### src/rtl/hf_xcorr_pkg.sv
// Shared types and helpers for the HF I/Q cross-correlator and its SSP transmitter.
package hf_xcorr_pkg;

  typedef enum logic {
    TX_IDLE  = 1'b0,
    TX_SHIFT = 1'b1
  } tx_state_t;

  // Window length exponent: half-period, times two, times cycles per window.
  function automatic int calc_log2n(input int half_log2, input int cyc_log2);
    return half_log2 + 1 + cyc_log2;
  endfunction

  // Accumulator width large enough for N full-scale samples of either sign.
  function automatic int calc_acc_w(input int adc_w, input int log2n);
    return adc_w + log2n + 1;
  endfunction

  // Serial word carries I then Q.
  function automatic int calc_word_w(input int out_w);
    return 2 * out_w;
  endfunction

  // Square-wave reference: negative while the half-period bit of the phase is set.
  function automatic logic ref_neg(input logic [31:0] phase, input int half_log2);
    return ((phase >> half_log2) & 32'd1) != 32'd0;
  endfunction

  // Saturate a signed value into the signed range of out_w bits.
  function automatic logic signed [31:0] sat(input logic signed [63:0] v, input int out_w);
    logic signed [63:0] hi;
    logic signed [63:0] lo;
    hi = (64'sd1 <<< (out_w - 1)) - 64'sd1;
    lo = -(64'sd1 <<< (out_w - 1));
    if (v > hi) begin
      return 32'(hi);
    end else if (v < lo) begin
      return 32'(lo);
    end
    return 32'(v);
  endfunction

endpackage

### src/rtl/hf_xcorr_ssp_master_tx.sv
// SSP master transmitter: pops a word via valid/ready, shifts it out MSB-first
// with a divided serial clock, and flags the first bit period with ssp_frame.
module hf_xcorr_ssp_master_tx
  import hf_xcorr_pkg::*;
#(
  parameter int WORD_W  = 16,
  parameter int SCK_DIV = 2
) (
  input  logic              clk,
  input  logic              rst_n,
  input  logic              data_valid,
  input  logic [WORD_W-1:0] data,
  output logic              data_ready,
  output logic              ssp_clk,
  output logic              ssp_frame,
  output logic              ssp_din
);

  localparam int DIV_W = (SCK_DIV > 1) ? $clog2(SCK_DIV) : 1;
  localparam int BIT_W = $clog2(WORD_W);
  localparam logic [DIV_W-1:0] DIV_LAST = DIV_W'(SCK_DIV - 1);
  localparam logic [BIT_W-1:0] BIT_LAST = BIT_W'(WORD_W - 1);

  tx_state_t         state_reg, state_next;
  logic              sck_reg, sck_next;
  logic              frame_reg, frame_next;
  logic [WORD_W-1:0] shreg_reg, shreg_next;
  logic [DIV_W-1:0]  div_reg, div_next;
  logic [BIT_W-1:0]  bit_reg, bit_next;

  // State register; reset forces the serial lines low at once.
  always_ff @(posedge clk or negedge rst_n) begin
    if (!rst_n) begin
      state_reg <= TX_IDLE;
      sck_reg   <= 1'b0;
      frame_reg <= 1'b0;
      shreg_reg <= '0;
      div_reg   <= '0;
      bit_reg   <= '0;
    end else begin
      state_reg <= state_next;
      sck_reg   <= sck_next;
      frame_reg <= frame_next;
      shreg_reg <= shreg_next;
      div_reg   <= div_next;
      bit_reg   <= bit_next;
    end
  end

  // Bit period is SCK_DIV low then SCK_DIV high; data moves only at the falling edge,
  // where the next word may be taken directly so words run back to back.
  always_comb begin
    state_next = state_reg;
    sck_next   = sck_reg;
    frame_next = frame_reg;
    shreg_next = shreg_reg;
    div_next   = div_reg;
    bit_next   = bit_reg;
    data_ready = 1'b0;
    case (state_reg)
      TX_IDLE: begin
        data_ready = 1'b1;
        if (data_valid) begin
          state_next = TX_SHIFT;
          shreg_next = data;
          frame_next = 1'b1;
          sck_next   = 1'b0;
          div_next   = '0;
          bit_next   = '0;
        end
      end
      TX_SHIFT: begin
        if (div_reg == DIV_LAST) begin
          div_next = '0;
          if (!sck_reg) begin
            sck_next = 1'b1;
          end else begin
            sck_next   = 1'b0;
            frame_next = 1'b0;
            if (bit_reg == BIT_LAST) begin
              data_ready = 1'b1;
              bit_next   = '0;
              if (data_valid) begin
                shreg_next = data;
                frame_next = 1'b1;
              end else begin
                state_next = TX_IDLE;
                shreg_next = '0;
              end
            end else begin
              bit_next   = bit_reg + BIT_W'(1);
              shreg_next = {shreg_reg[WORD_W-2:0], 1'b0};
            end
          end
        end else begin
          div_next = div_reg + DIV_W'(1);
        end
      end
      default: state_next = TX_IDLE;
    endcase
  end

  assign ssp_clk   = sck_reg;
  assign ssp_frame = frame_reg;
  assign ssp_din   = shreg_reg[WORD_W-1];

endmodule

### src/rtl/hf_xcorr_ssp_master.sv
// HF reader-mode BPSK I/Q correlator: phase counters, I/Q accumulators, AM hysteresis,
// result FIFO, feeding an SSP master transmitter. Single clock, sample_en paced.
module hf_xcorr_ssp_master
  import hf_xcorr_pkg::*;
#(
  parameter int ADC_W      = 8,
  parameter int HALF_LOG2  = 3,
  parameter int CYC_LOG2   = 2,
  parameter int OUT_W      = 8,
  parameter int OUT_SHIFT  = 6,
  parameter int SCK_DIV    = 2,
  parameter int FIFO_DEPTH = 2,
  parameter int HYST_TMO   = 4095
) (
  input  logic             ck_1356meg,
  input  logic             rst_n,
  input  logic             enable,
  input  logic             sample_en,
  input  logic [ADC_W-1:0] adc_d,
  input  logic             snoop,
  input  logic             ovr_clr,
  output logic             ssp_clk,
  output logic             ssp_frame,
  output logic             ssp_din,
  output logic             overrun,
  output logic             hyst,
  output logic             win_done
);

  localparam int LOG2N  = calc_log2n(HALF_LOG2, CYC_LOG2);
  localparam int ACC_W  = calc_acc_w(ADC_W, LOG2N);
  localparam int WORD_W = calc_word_w(OUT_W);
  localparam int PTR_W  = $clog2(FIFO_DEPTH);
  localparam int LOW_W  = $clog2(HYST_TMO + 1);
  localparam logic [LOG2N-1:0] CNT_LAST  = '1;
  localparam logic [LOG2N-1:0] CNT_MID   = LOG2N'((1 << (LOG2N - 1)) - 1);
  localparam logic [LOG2N-1:0] QCNT_INIT = LOG2N'(1 << (HALF_LOG2 - 1));
  localparam logic [LOW_W-1:0] LOW_LAST  = LOW_W'(HYST_TMO - 1);
  localparam logic [PTR_W:0]   PTR_ONE   = 1;
  localparam logic [PTR_W:0]   FULL_XOR  = {1'b1, {PTR_W{1'b0}}};

  logic [LOG2N-1:0]        cnt_reg, qcnt_reg;
  logic signed [ACC_W-1:0] acc_i_reg, acc_q_reg;
  logic                    hyst_reg, snap_i_reg;
  logic [LOW_W-1:0]        low_reg;
  logic                    push_reg, overrun_reg;
  logic [WORD_W-1:0]       word_reg;
  logic [WORD_W-1:0]       fifo_mem [FIFO_DEPTH];
  logic [PTR_W:0]          wr_ptr_reg, rd_ptr_reg;

  logic signed [ACC_W-1:0] adc_ext, acc_i_sum, acc_q_sum, i_shift, q_shift;
  logic signed [63:0]      i_wide, q_wide;
  logic [OUT_W-1:0]        i_res, q_res;
  logic                    win_end, hyst_after;
  logic                    fifo_full, fifo_empty, pop, push_ok, tx_ready;

  // Correlate the current sample and form the saturated result for a window end.
  always_comb begin
    adc_ext   = ACC_W'($signed({1'b0, adc_d}));
    acc_i_sum = ref_neg(32'(cnt_reg), HALF_LOG2) ? acc_i_reg - adc_ext : acc_i_reg + adc_ext;
    acc_q_sum = ref_neg(32'(qcnt_reg), HALF_LOG2) ? acc_q_reg - adc_ext : acc_q_reg + adc_ext;
    i_shift   = acc_i_sum >>> OUT_SHIFT;
    q_shift   = acc_q_sum >>> OUT_SHIFT;
    i_wide    = 64'(i_shift);
    q_wide    = 64'(q_shift);
    i_res     = OUT_W'(sat(i_wide, OUT_W));
    q_res     = OUT_W'(sat(q_wide, OUT_W));
    if (snoop) begin
      i_res[0] = snap_i_reg;
      q_res[0] = hyst_reg;
    end
    win_end = sample_en && enable && (cnt_reg == CNT_LAST);
  end

  // Phase counters and accumulators; held at their start values while disabled.
  always_ff @(posedge ck_1356meg or negedge rst_n) begin
    if (!rst_n) begin
      cnt_reg    <= '0;
      qcnt_reg   <= QCNT_INIT;
      acc_i_reg  <= '0;
      acc_q_reg  <= '0;
      snap_i_reg <= 1'b0;
    end else if (!enable) begin
      cnt_reg   <= '0;
      qcnt_reg  <= QCNT_INIT;
      acc_i_reg <= '0;
      acc_q_reg <= '0;
    end else if (sample_en) begin
      if (cnt_reg == CNT_MID) begin
        snap_i_reg <= hyst_reg;
      end
      if (cnt_reg == CNT_LAST) begin
        cnt_reg   <= '0;
        qcnt_reg  <= QCNT_INIT;
        acc_i_reg <= '0;
        acc_q_reg <= '0;
      end else begin
        cnt_reg   <= cnt_reg + LOG2N'(1);
        qcnt_reg  <= qcnt_reg + LOG2N'(1);
        acc_i_reg <= acc_i_sum;
        acc_q_reg <= acc_q_sum;
      end
    end
  end

  // Register the window result; its valid strobe doubles as win_done and the FIFO push.
  always_ff @(posedge ck_1356meg or negedge rst_n) begin
    if (!rst_n) begin
      push_reg <= 1'b0;
      word_reg <= '0;
    end else begin
      push_reg <= win_end;
      if (win_end) begin
        word_reg <= {i_res, q_res};
      end
    end
  end

  // Rail samples set the AM state directly; a long run of low state times out to high.
  always_comb begin
    hyst_after = hyst_reg;
    if (&adc_d) begin
      hyst_after = 1'b1;
    end else if (~|adc_d) begin
      hyst_after = 1'b0;
    end
  end

  // Hysteresis state and its low-time counter.
  always_ff @(posedge ck_1356meg or negedge rst_n) begin
    if (!rst_n) begin
      hyst_reg <= 1'b0;
      low_reg  <= '0;
    end else if (sample_en) begin
      if (hyst_after) begin
        hyst_reg <= 1'b1;
        low_reg  <= '0;
      end else if (low_reg == LOW_LAST) begin
        hyst_reg <= 1'b1;
        low_reg  <= '0;
      end else begin
        hyst_reg <= 1'b0;
        low_reg  <= low_reg + LOW_W'(1);
      end
    end
  end

  assign fifo_empty = (wr_ptr_reg == rd_ptr_reg);
  assign fifo_full  = ((wr_ptr_reg ^ rd_ptr_reg) == FULL_XOR);
  assign pop        = tx_ready && !fifo_empty;
  assign push_ok    = push_reg && (!fifo_full || pop);

  // FIFO pointers and the sticky overrun flag (a drop beats a same-cycle clear).
  always_ff @(posedge ck_1356meg or negedge rst_n) begin
    if (!rst_n) begin
      wr_ptr_reg  <= '0;
      rd_ptr_reg  <= '0;
      overrun_reg <= 1'b0;
    end else begin
      if (push_ok) begin
        wr_ptr_reg <= wr_ptr_reg + PTR_ONE;
      end
      if (pop) begin
        rd_ptr_reg <= rd_ptr_reg + PTR_ONE;
      end
      if (push_reg && !push_ok) begin
        overrun_reg <= 1'b1;
      end else if (ovr_clr) begin
        overrun_reg <= 1'b0;
      end
    end
  end

  // FIFO storage; contents are meaningful only between the pointers.
  always_ff @(posedge ck_1356meg) begin
    if (push_ok) begin
      fifo_mem[wr_ptr_reg[PTR_W-1:0]] <= word_reg;
    end
  end

  hf_xcorr_ssp_master_tx #(
    .WORD_W  (WORD_W),
    .SCK_DIV (SCK_DIV)
  ) u_tx (
    .clk        (ck_1356meg),
    .rst_n      (rst_n),
    .data_valid (!fifo_empty),
    .data       (fifo_mem[rd_ptr_reg[PTR_W-1:0]]),
    .data_ready (tx_ready),
    .ssp_clk    (ssp_clk),
    .ssp_frame  (ssp_frame),
    .ssp_din    (ssp_din)
  );

  assign overrun  = overrun_reg;
  assign hyst     = hyst_reg;
  assign win_done = push_reg;

endmodule

### config.mk
export PLATFORM = ihp-sg13g2
export DESIGN_NAME = hf_xcorr_ssp_master
export DESIGN_NICKNAME = d
export VERILOG_FILES = /design/src/rtl/hf_xcorr_pkg.sv /design/src/rtl/hf_xcorr_ssp_master_tx.sv /design/src/rtl/hf_xcorr_ssp_master.sv
export SDC_FILE = /design/constraint.sdc
export NUM_CORES = 1
export LEC_CHECK = 0
export BUFFER_PORTS_ARGS = -buffer_cell sg13g2_buf_1
export CAP_MARGIN = 5
export CORE_ASPECT_RATIO = 0.7
export CORE_MARGIN = 17
export CORE_UTILIZATION = 35
export DETAILED_ROUTE_END_ITERATION = 7
export HOLD_SLACK_MARGIN = 0.03
export PLACE_DENSITY = 0.54
export REMOVE_ABC_BUFFERS = 1
export SYNTH_ARGS = -nofsm -noshare
export SYNTH_HDL_FRONTEND = slang
export SYNTH_SLANG_ARGS = --single-unit
### constraint.sdc
create_clock -name ck_1356meg -period 2.85 [get_ports ck_1356meg]
set_clock_uncertainty 0.05 [all_clocks]
set_input_delay 0 -clock ck_1356meg [delete_from_list [all_inputs] [get_ports ck_1356meg]]
set_output_delay 0 -clock ck_1356meg [all_outputs]
set_load 0.005 [all_outputs]
Word-level counts from Yosys, hierarchy flattened --
Memories as Yosys holds them, arrays and structs flattened. Cells that the tools add are included.
Operators by class: $add $sub $neg 11, $lt $le $gt $ge 4, equality and inequality tests 10, muxes and demuxes 67, bitwise gates (word level) 2, reduce and logical (&&, ||, !) cells 15
Operator list (number):
- 15-bit 2-to-1 mux | 8
- 16-bit 2-to-1 mux | 5
- 8-bit 2-to-1 mux | 6
- 6-bit 2-to-1 mux | 6
- 16-bit one-hot mux with 2 select lines | 1
- 15-bit by 9-bit adder with 15-bit output | 2
- 15-bit by 9-bit subtractor with 15-bit output | 2
- 1-bit 2-to-1 mux | 29
- 12-bit 2-to-1 mux | 2
- 9-bit by 8-bit > comparator with 1-bit output, second input constant | 2
- 9-bit by 8-bit less-than comparator with 1-bit output, second input constant | 2
- 4-bit 2-to-1 mux | 4
- 12-bit by 1-bit adder with 12-bit output, second input constant | 1
- 6-bit by 1-bit adder with 6-bit output, second input constant | 2
- 12-bit equality test, second input constant | 1
- 1-bit one-hot mux with 2 select lines | 5
- 4-bit one-hot mux with 2 select lines | 1
- 8-bit AND reduction | 1
- 8-bit OR reduction | 1
- 6-bit by 5-bit equality test with 1-bit output, second input constant | 1
- 6-bit equality test, second input constant | 1
- 2-bit != test, second input constant | 3
- 3-bit AND reduction | 2
- 1-bit logical AND | 5
- 13 further kinds | 16
Word-level totals: flip-flop bits (word level) 102, memory bits (writable) 32, input port bits 14, output and inout bits 6, logic and storage cells 128, memories 1
Memories:
- fifo_mem | words 2, width 16, read ports 1, clocked after Yosys merged registers in 0, write ports 1, line hf_xcorr_ssp_master.sv:48 | logic [WORD_W-1:0] fifo_mem [FIFO_DEPTH];

Logic depth before layout (Yosys ltp) --
Gate-level depths: netlist (run 1).
word-level depth 11, gate-level depth with buffers 16, depth with buffers taken out 11

Cells and area by module --
Synthesis (run 1) repeated with hierarchy kept, for this count alone.
Second synthesis, totals: cell total of the unflattened synthesis 967, area, all modules 14969.7 sq um
By module, submodules not included:
- hf_xcorr_ssp_master | times used 1, cells an instance 818, area an instance 12527.6 sq um, sequential area each 5290.8 sq um
- hf_xcorr_ssp_master_tx | times used 1, cells an instance 149, area an instance 2442.1 sq um, sequential area each 1175.7 sq um

Worst setup path after synthesis (run 1) --
OpenSTA, ideal clock, no wires.
path kind register -> register, start point register qcnt_reg[3], end point register word_reg[0], library setup time 0.138 ns, data arrival time 1.824 ns, data required time 2.662 ns, setup slack 0.838 ns, stages on the path, launching flop included 15, path buffers 4, period minus slack after synthesis 2.012 ns, cell sequence dfrbpq_1 -> buf_2 -> buf_2 -> nor2_2 -> xnor2_1 -> a22oi_1 -> nand4_1 -> a221oi_1 -> a21oi_2 -> buf_8 -> mux2_1 -> xnor2_1 -> buf_4 -> nand2_2 -> a221oi_1
On the way: word-level cells in the longest chain between the ends 6, elaborated cells on any way between the ends 8, classes of those cells order compare: 2; mux: 6
Ends and longest elaborated chain:
- start: declaration | line hf_xcorr_ssp_master.sv:42 | logic [LOG2N-1:0] cnt_reg, qcnt_reg;
- start signal: assignment | line hf_xcorr_ssp_master.sv:99 | qcnt_reg <= qcnt_reg + LOG2N'(1);
- 15-bit 2-to-1 mux * | line hf_xcorr_ssp_master.sv:61 | acc_q_sum = ref_neg(32'(qcnt_reg), HALF_LOG2) ? acc_q_reg - adc_ext : acc_q_reg + adc_ext;
- 9-bit by 8-bit less-than comparator with 1-bit output | line hf_xcorr_pkg.sv:37 | end else if (v < lo) begin
- 1-bit 2-to-1 mux | line hf_xcorr_pkg.sv:37
- 1-bit 2-to-1 mux | line hf_xcorr_pkg.sv:35 | if (v > hi) begin
- 8-bit 2-to-1 mux * | line hf_xcorr_pkg.sv:40 | return 32'(v);
- 1-bit 2-to-1 mux * | line hf_xcorr_ssp_master.sv:68 | if (snoop) begin
- end signal: assignment | line hf_xcorr_ssp_master.sv:114 | word_reg <= {i_res, q_res};
- end: declaration | line hf_xcorr_ssp_master.sv:47 | logic [WORD_W-1:0] word_reg;
Every way passes the cells marked *; elsewhere a longest branch is shown, timed or not. A chain may end at the register's enable or synchronous reset.

Worst setup path after layout (run 1) --
start point register qcnt_reg[3], end point register word_reg[5]
On the way: word-level cells in the longest chain between the ends 5, elaborated cells on any way between the ends 7, classes of those cells order compare: 2; mux: 5
Ends and longest elaborated chain (line):
- 15-bit 2-to-1 mux * | hf_xcorr_ssp_master.sv:61
- 9-bit by 8-bit less-than comparator with 1-bit output | hf_xcorr_pkg.sv:37
- 1-bit 2-to-1 mux | hf_xcorr_pkg.sv:37
- 1-bit 2-to-1 mux | hf_xcorr_pkg.sv:35
- 8-bit 2-to-1 mux * | hf_xcorr_pkg.sv:40
Marks and branches as above.

==> results of run 1 <==
[through the flow]
stage | total power (uW) | cell area [um2] | setup slack, ps | utilization, %
3_3_place_gp | 3510 | 14500 | 442 | 36.2
5_1_grt | 6090 | 16200 | 92.5 | 40.3
6_report | 5860 | 16200 | 314 | 40.3
4_1_cts | 5900 | 16200 | 344 | 40.3
3_5_place_dp | 3520 | 14500 | 363 | 36.2
2_1_floorplan | 3300 | 13900 | 412 | -
[what timing repair did]
action,4_1_cts,5_1_grt
hold endpoints to repair,18,0
endpoints found under the setup margin,0,0
hold buffers,6,0
[critical path, delay by kind of cell, from the launching register on]
kind / cells / cell delay, ps
compound gates: 7 / 920
xor+xnor: 1 / 300
buf+inv: 2 / 330
flops: 1 / 210
mux: 1 / 190
simple gates: 2 / 400
[power breakdown]
group / switching (uW) / internal [uW]
clock network: 689 / 1670
logic: 387 / 299
registers: 104 / 2710
[final cells by class]
type | count | area share, %
multi-input combinational | 651 | 43.1
sequential | 132 | 40.0
clock buffer | 49 | 9.30
timing repair buffer | 93 | 4.54
inverter | 44 | 1.48
tie | 32 | 1.44
clock inverter | 4 | 0.135
[cell usage in the layout (no fill, tap or decap), types with 6 or more instances in the layout]
cell,count
a21o_1,17
a21oi_1,24
a221oi_1,9
a22oi_1,39
and2_1,25
and3_1,10
and4_1,7
buf_1,84
buf_16,16
buf_8,33
dfrbpq_1,132
dlygate4sd3_1,6
inv_1,48
mux2_1,57
nand2_1,106
nand2b_1,6
nand3_1,29
nand3b_1,6
nand4_1,16
nor2_1,62
nor2b_1,18
nor3_1,20
o21ai_1,89
or2_1,9
or3_1,10
tiehi,32
xnor2_1,48
xor2_1,23
[worst min-delay path by stage]
stage / slack, ps / depth (start not counted) / endpoint / from
2_1_floorplan: 40 / 1 / cnt_reg[0] / enable
5_1_grt: 70 / 5 / acc_q_reg[4] / adc_d[4]
4_1_cts: 50 / 5 / acc_q_reg[4] / adc_d[4]
3_5_place_dp: 140 / 3 / overrun / ovr_clr
3_3_place_gp: 140 / 3 / overrun / ovr_clr
6_report: 70 / 2 / acc_i_reg[11] / rst_n
[metal layers]
layer,routed length [um],track usage (%),up-vias
Metal1,-,-,3355
Metal2,11500,12.5,2800
Metal3,13000,11.4,56
Metal4,184,0,0
Metal5,0,0,-
[cell families (layout without fill, tap and decap cells)]
logic type	count (synthesis)	after routing	synth area share [%]
other cells	1	32	0.0505
buf+inv	119	190	6.36
flops	132	132	45.0
simple gates	342	342	21.3
compound gates	180	180	12.7
mux	58	58	7.34
xor+xnor	71	71	7.18
==> out/qor.yml, run 1 <==
outcome:
  status: "finished with violations"
  violations: "max-fanout violations"
timing:
  drv_fanout: 1
  hold_viol: 0
  worstMarginPinSlew_ps: 519
  period_share_pct: 89.0
  fin_crit_ps: 2540
  rsz0062_at_grt: "no"
  drv_slew: 0
  fmax_mhz: 394
  setup_viol: 0
  tns_ps: 0
  fin_worst_hold_slack_ps: 68.9
  max_slew_margin_pct: 79.3
routing:
  detail-route-antenna-nets: 0
  vias: 6211
  drt-wirelength-per-cell_um: 24.5
  wirelength_um: 24600
  drtIter0Drc: 269
  drc_errors: 0
  vias_per_cell: 6.18
  dr.pass1.iters: 4
worst_hold_path:
  hp-class: "input pin to asynchronous set/reset pin"
clock_network:
  ctsHtreeMaxLevel: 5
  cts_setup_buffers: 0
  root_buffer: "buf_8"
  ctsResizeCount: 0
  cts_sinks: 132
  clkSlewWorstSetupHoldPaths_ps: 30
  cts-buffers-inserted: 49
  clk_path_buf_depth: 3
  clk_latency_ps: 380
  tritoncts: "built"
power_and_ir_drop:
  vdd_ir_drop_max_mv: 6.63
  power_leakage_uw: 1.58
  power_density_mw_per_mm2: 362
yosys:
  synth_ff_type: "dfrbpq_1"
  synth_common_cells: "dfrbpq_1 (132), nand2_1 (106), o21ai_1 (89)"
  syn_area_mm2: 0.0144
  synth_seq_cells: 132
  synth_top_area_cell: "dfrbpq_1"
  synth.distinct_cells: 36
  yosysWarnings: 1
  synthCells: 903
  yosysMostFrequentCell: "dfrbpq_1"
  avgSynthCellArea_um2: 15.9
  seq_area_frac_synth_pct: 45.0
  ys_top_cells_by_area: "dfrbpq_1 (45%), mux2_1 (7.2%), o21ai_1 (5.6%)"
  synth_top_area_share_pct: 45.0
worst_setup_path:
  r2r_end: "word_reg[5]"
  start_kind: "flip-flop"
  worstSetupEndpointType: "flip-flop"
  path_max_fanout: 8
  crit_path_end: "word_reg[5]"
  cp_slowest_cell: "xor2_1"
  r2r_cells: 13
  critPathMaxStageDelay_ps: 300
  arrival_ps: 2730
  cp_common_cell: "o21ai_1"
  reg2reg_from: "qcnt_reg[3]"
  setup.worst_path.start: "qcnt_reg[3]"
  worstPathCellList: "buf_1 -> o21ai_1 -> and3_1 -> a21oi_1 -> o21ai_1 -> nand4_1 -> a221oi_1 -> a21oi_2 -> buf_1 -> mux2_2 -> xor2_1 -> o21ai_1 -> o21ai_1"
  r2r_slack_ps: 310
  crit_type: "flip-flop to flip-flop"
  crit_required_ps: 3040
run:
  cap_violations: 0
placement:
  gp_congestion: 0.444
  portBuffers: 19
  dp_hpwl_um: 18500
  dp_cells: 946
global_routing:
  grtUsageTotal_pct: 5.99
  grt_antenna_before_repair: 0
  grt_pass1_wl_um: 40600
  grt_pass1_vias: 6714
  grt_max_degree: 17
  gr-total-overflow: 0
cells_and_area:
  layout-drive-gt1-share_pct: 6.57
  fin_cells: 1005
  num_antenna_cells: 0
  largest_reg_flops: 32
  fin_nets: 1017
  multi_input_area_mm2: 0.00697
  ff_latch_area_mm2: 0.00647
  fillCellCount: 2505
  syn2layout_area_growth_pct: 12.6
floorplanning:
  die_w_um: 276
  dieArea_mm2: 0.0562
  chipHeight_um: 203
  placementRows: 44
  pin_count: 20
  start_util_pct: 35.8
  coreArea_mm2: 0.0402
  n_tap_cell: 0
Power figures use the tool's default switching activity.
==> run 2: changes to the inputs <==
--- a/config.mk
+++ b/config.mk
@@ -5,15 +5,14 @@
 export SDC_FILE = /design/constraint.sdc
 export NUM_CORES = 1
 export LEC_CHECK = 0
-export BUFFER_PORTS_ARGS = -buffer_cell sg13g2_buf_1
 export CAP_MARGIN = 5
 export CORE_ASPECT_RATIO = 0.7
 export CORE_MARGIN = 17
 export CORE_UTILIZATION = 35
 export DETAILED_ROUTE_END_ITERATION = 7
+export DONT_BUFFER_PORTS = 1
 export HOLD_SLACK_MARGIN = 0.03
-export PLACE_DENSITY = 0.54
-export REMOVE_ABC_BUFFERS = 1
+export PLACE_DENSITY = 0.53
 export SYNTH_ARGS = -nofsm -noshare
 export SYNTH_HDL_FRONTEND = slang
 export SYNTH_SLANG_ARGS = --single-unit
==> run 2 against run 1 <==
The run still ends with max-fanout violations unresolved. Global-route usage hardly changed. Final area decreased by 0.43%. Critical path depth did not move. Sequential power barely moved. Utilization decreased by 0.17 points. Die area stayed put. Register-to-register slack improved by 50 ps. Worst setup slack got worse by 26 ps. Clock power about the same. Routed wire length increased by 3.8%. Critical path type is now input pin to flip-flop. Critical endpoint is now word_reg[13].
==> out/qor.yml, run 2 (synthesis results as in run 1) <==
routing:
  highest_layer: "Metal5"
  dr.pass1.iters: 4  # unchanged
  drt-wirelength-per-cell_um: 25.9  # +5.8%
  wl_metal2_um: 12300  # +7.1%
  metal3_length_um: 12900  # -0.37%
  vias_per_cell: 6.38  # +3.2%
  drtIter0Drc: 310  # +15%
  detail-route-antenna-nets: 0  # unchanged
  wl_metal4_um: 333  # +81%
  vias: 6288  # +1.2%
  drc_errors: 0  # unchanged
  wirelength_um: 25600  # +3.8%
cells_and_area:
  fin_util_pct: 40.1  # -0.17 points
  num_antenna_cells: 0  # unchanged
  syn2layout_area_growth_pct: 12.1
  fin_cells: 986  # -1.9%
  ff_latch_area_mm2: 0.00647  # unchanged
  layout_commonest_cell: "dfrbpq_1"
  largest_reg_flops: 32  # unchanged
  fillCellCount: 2498  # -0.28%
  layout-drive-gt1-share_pct: 6.49  # -0.076 points
  multi_input_area_mm2: 0.00697  # unchanged
  fin_nets: 998  # -1.9%
  final_cell_mix: "dfrbpq_1 (132), nand2_1 (106), o21ai_1 (89)"
floorplanning:
  n_tap_cell: 0  # unchanged
  coreArea_mm2: 0.0402  # unchanged
  start_util_pct: 35.8  # unchanged
  pin_count: 20  # unchanged
  placementRows: 44  # unchanged
  die_w_um: 276  # unchanged
  dieArea_mm2: 0.0562  # unchanged
  chipHeight_um: 203  # unchanged
clock_network:
  clkSlewWorstSetupHoldPaths_ps: 20  # about the same
  ctsResizeCount: 0  # unchanged
  clk_path_buf_depth: 3  # unchanged
  cts_sinks: 132  # unchanged
  cts-buffers-inserted: 49  # unchanged
  tritoncts: "built"
  root_buffer: "buf_8"
  ctsHtreeMaxLevel: 5  # unchanged
  clk_latency_ps: 370  # about the same
worst_setup_path:
  cp_slowest_cell: "dlygate4sd3_1"
  crit_required_ps: 3040  # about the same
  path_delay_family: "simple AND/OR/NAND/NOR gates"
  start_kind: "input pin"
  worstSetupEndpointType: "flip-flop"
  critPathMaxStageDelay_ps: 470  # +170 ps
  crit_type: "input pin to flip-flop"
  cp_num_buf_inv: 2  # unchanged
  path_max_fanout: 9  # +1
  worstPathCellList: "dlygate4sd3_1 -> nor4_2 -> a21oi_1 -> nor3_1 -> nor4_2 -> nor2b_1 -> a21oi_1 -> nand4_1 -> buf_1 -> nand3_1 -> nand4_1 -> o21ai_1 -> o21ai_1"
  arrival_ps: 2760  # +30 ps
timing:
  drv_slew: 0  # unchanged
  setup_viol: 0  # unchanged
  max_slew_margin_pct: 81.3  # +2.0 points
  fin_crit_ps: 2560  # +25.9 ps
  drv_fanout: 1  # unchanged
  period_share_pct: 89.9  # +0.91 points
  fin_worst_hold_slack_ps: 52.6  # -16.3 ps
  rsz0062_at_grt: "no"
  hold_viol: 0  # unchanged
  worstMarginPinSlew_ps: 468  # -50.4 ps
  fmax_mhz: 390  # -1.0%
  tns_ps: 0  # unchanged
worst_hold_path:
  hp-class: "input pin to flip-flop"
global_routing:
  grt_pass1_vias: 6523  # -2.8%
  grt_pass1_wl_um: 40100  # -1.2%
  grtUsageTotal_pct: 5.96  # -0.025 points
  gr-total-overflow: 0  # unchanged
  grt_antenna_before_repair: 0  # unchanged
  grt_max_degree: 101  # +84
power_and_ir_drop:
  power_leakage_uw: 1.59  # +0.43%
  power_density_mw_per_mm2: 363  # +0.24%
  vdd_ir_drop_max_mv: 8.21  # +24%
  finalPower_uw: 5850  # -0.19%
placement:
  portBuffers: 0  # -19
  gp_congestion: 0.452  # +1.9%
  dp_cells: 900  # -4.9%
  dp_hpwl_um: 16900  # -8.8%
run:
  cap_violations: 0  # unchanged
outcome:
  status: "finished with violations"
  violations: "max-fanout violations"
[run 2: path summary, 6_finish.rpt]
path	startpoint	end	slack, ps	depth (start not counted)
max in group asynchronous	rst_n	acc_i_reg[4]	1370	6
hold / removal	adc_d[7]	acc_q_reg[7]	50	5
setup / recovery	adc_d[1]	word_reg[13]	290	13
hold reg to reg	u_tx.shreg_reg[9]	u_tx.shreg_reg[10]	230	2
min in group asynchronous	rst_n	word_reg[6]	330	2
setup reg to reg	qcnt_reg[3]	word_reg[5]	360	13
[run 2: stage by stage]
step           cell area [um2]  setup slack, ps
5_1_grt                  16100             37.7
2_1_floorplan            14600              838
4_1_cts                  16000           0.0884
6_report                 16100              288
3_5_place_dp             14200              399
3_3_place_gp             14200              417
[run 2: power breakdown]
group / internal [uW] / total, uW / switching, uW
logic: 294 / 668 / 374
registers: 2710 / 2820 / 105
clock network: 1670 / 2360 / 695
[run 2: cell type report]
type,count,share of cell area (%)
Timing Repair Buffer,74,4.14
Clock buffer,49,9.34
Inverter,44,1.49
Clock inverter,4,0.135
Multi-Input combinational cell,651,43.3
Sequential cell,132,40.2
Tie cell,32,1.44
[run 2: metal layers]
metal   GRT usage [%]  up-vias
Metal5              0        -
Metal4              0        2
Metal3           11.0       63
Metal2           13.0     2892
Metal1              -     3331
[run 2: repair_timing]
action                    CTS  global route
hold endpoints to repair  150             0
hold buffers               14             0
setup buffers               0             0
[run 2: worst reg2reg max path: cells and delay by family, from the launching register on]
family | cells | stage delay, ps
and+or+nand+nor | 2 | 380
xor gates and xnor gates | 1 | 200
AOI/OAI and AO/OA | 7 | 940
muxes | 1 | 180
DFF | 1 | 240
buffers and inverters | 2 | 360
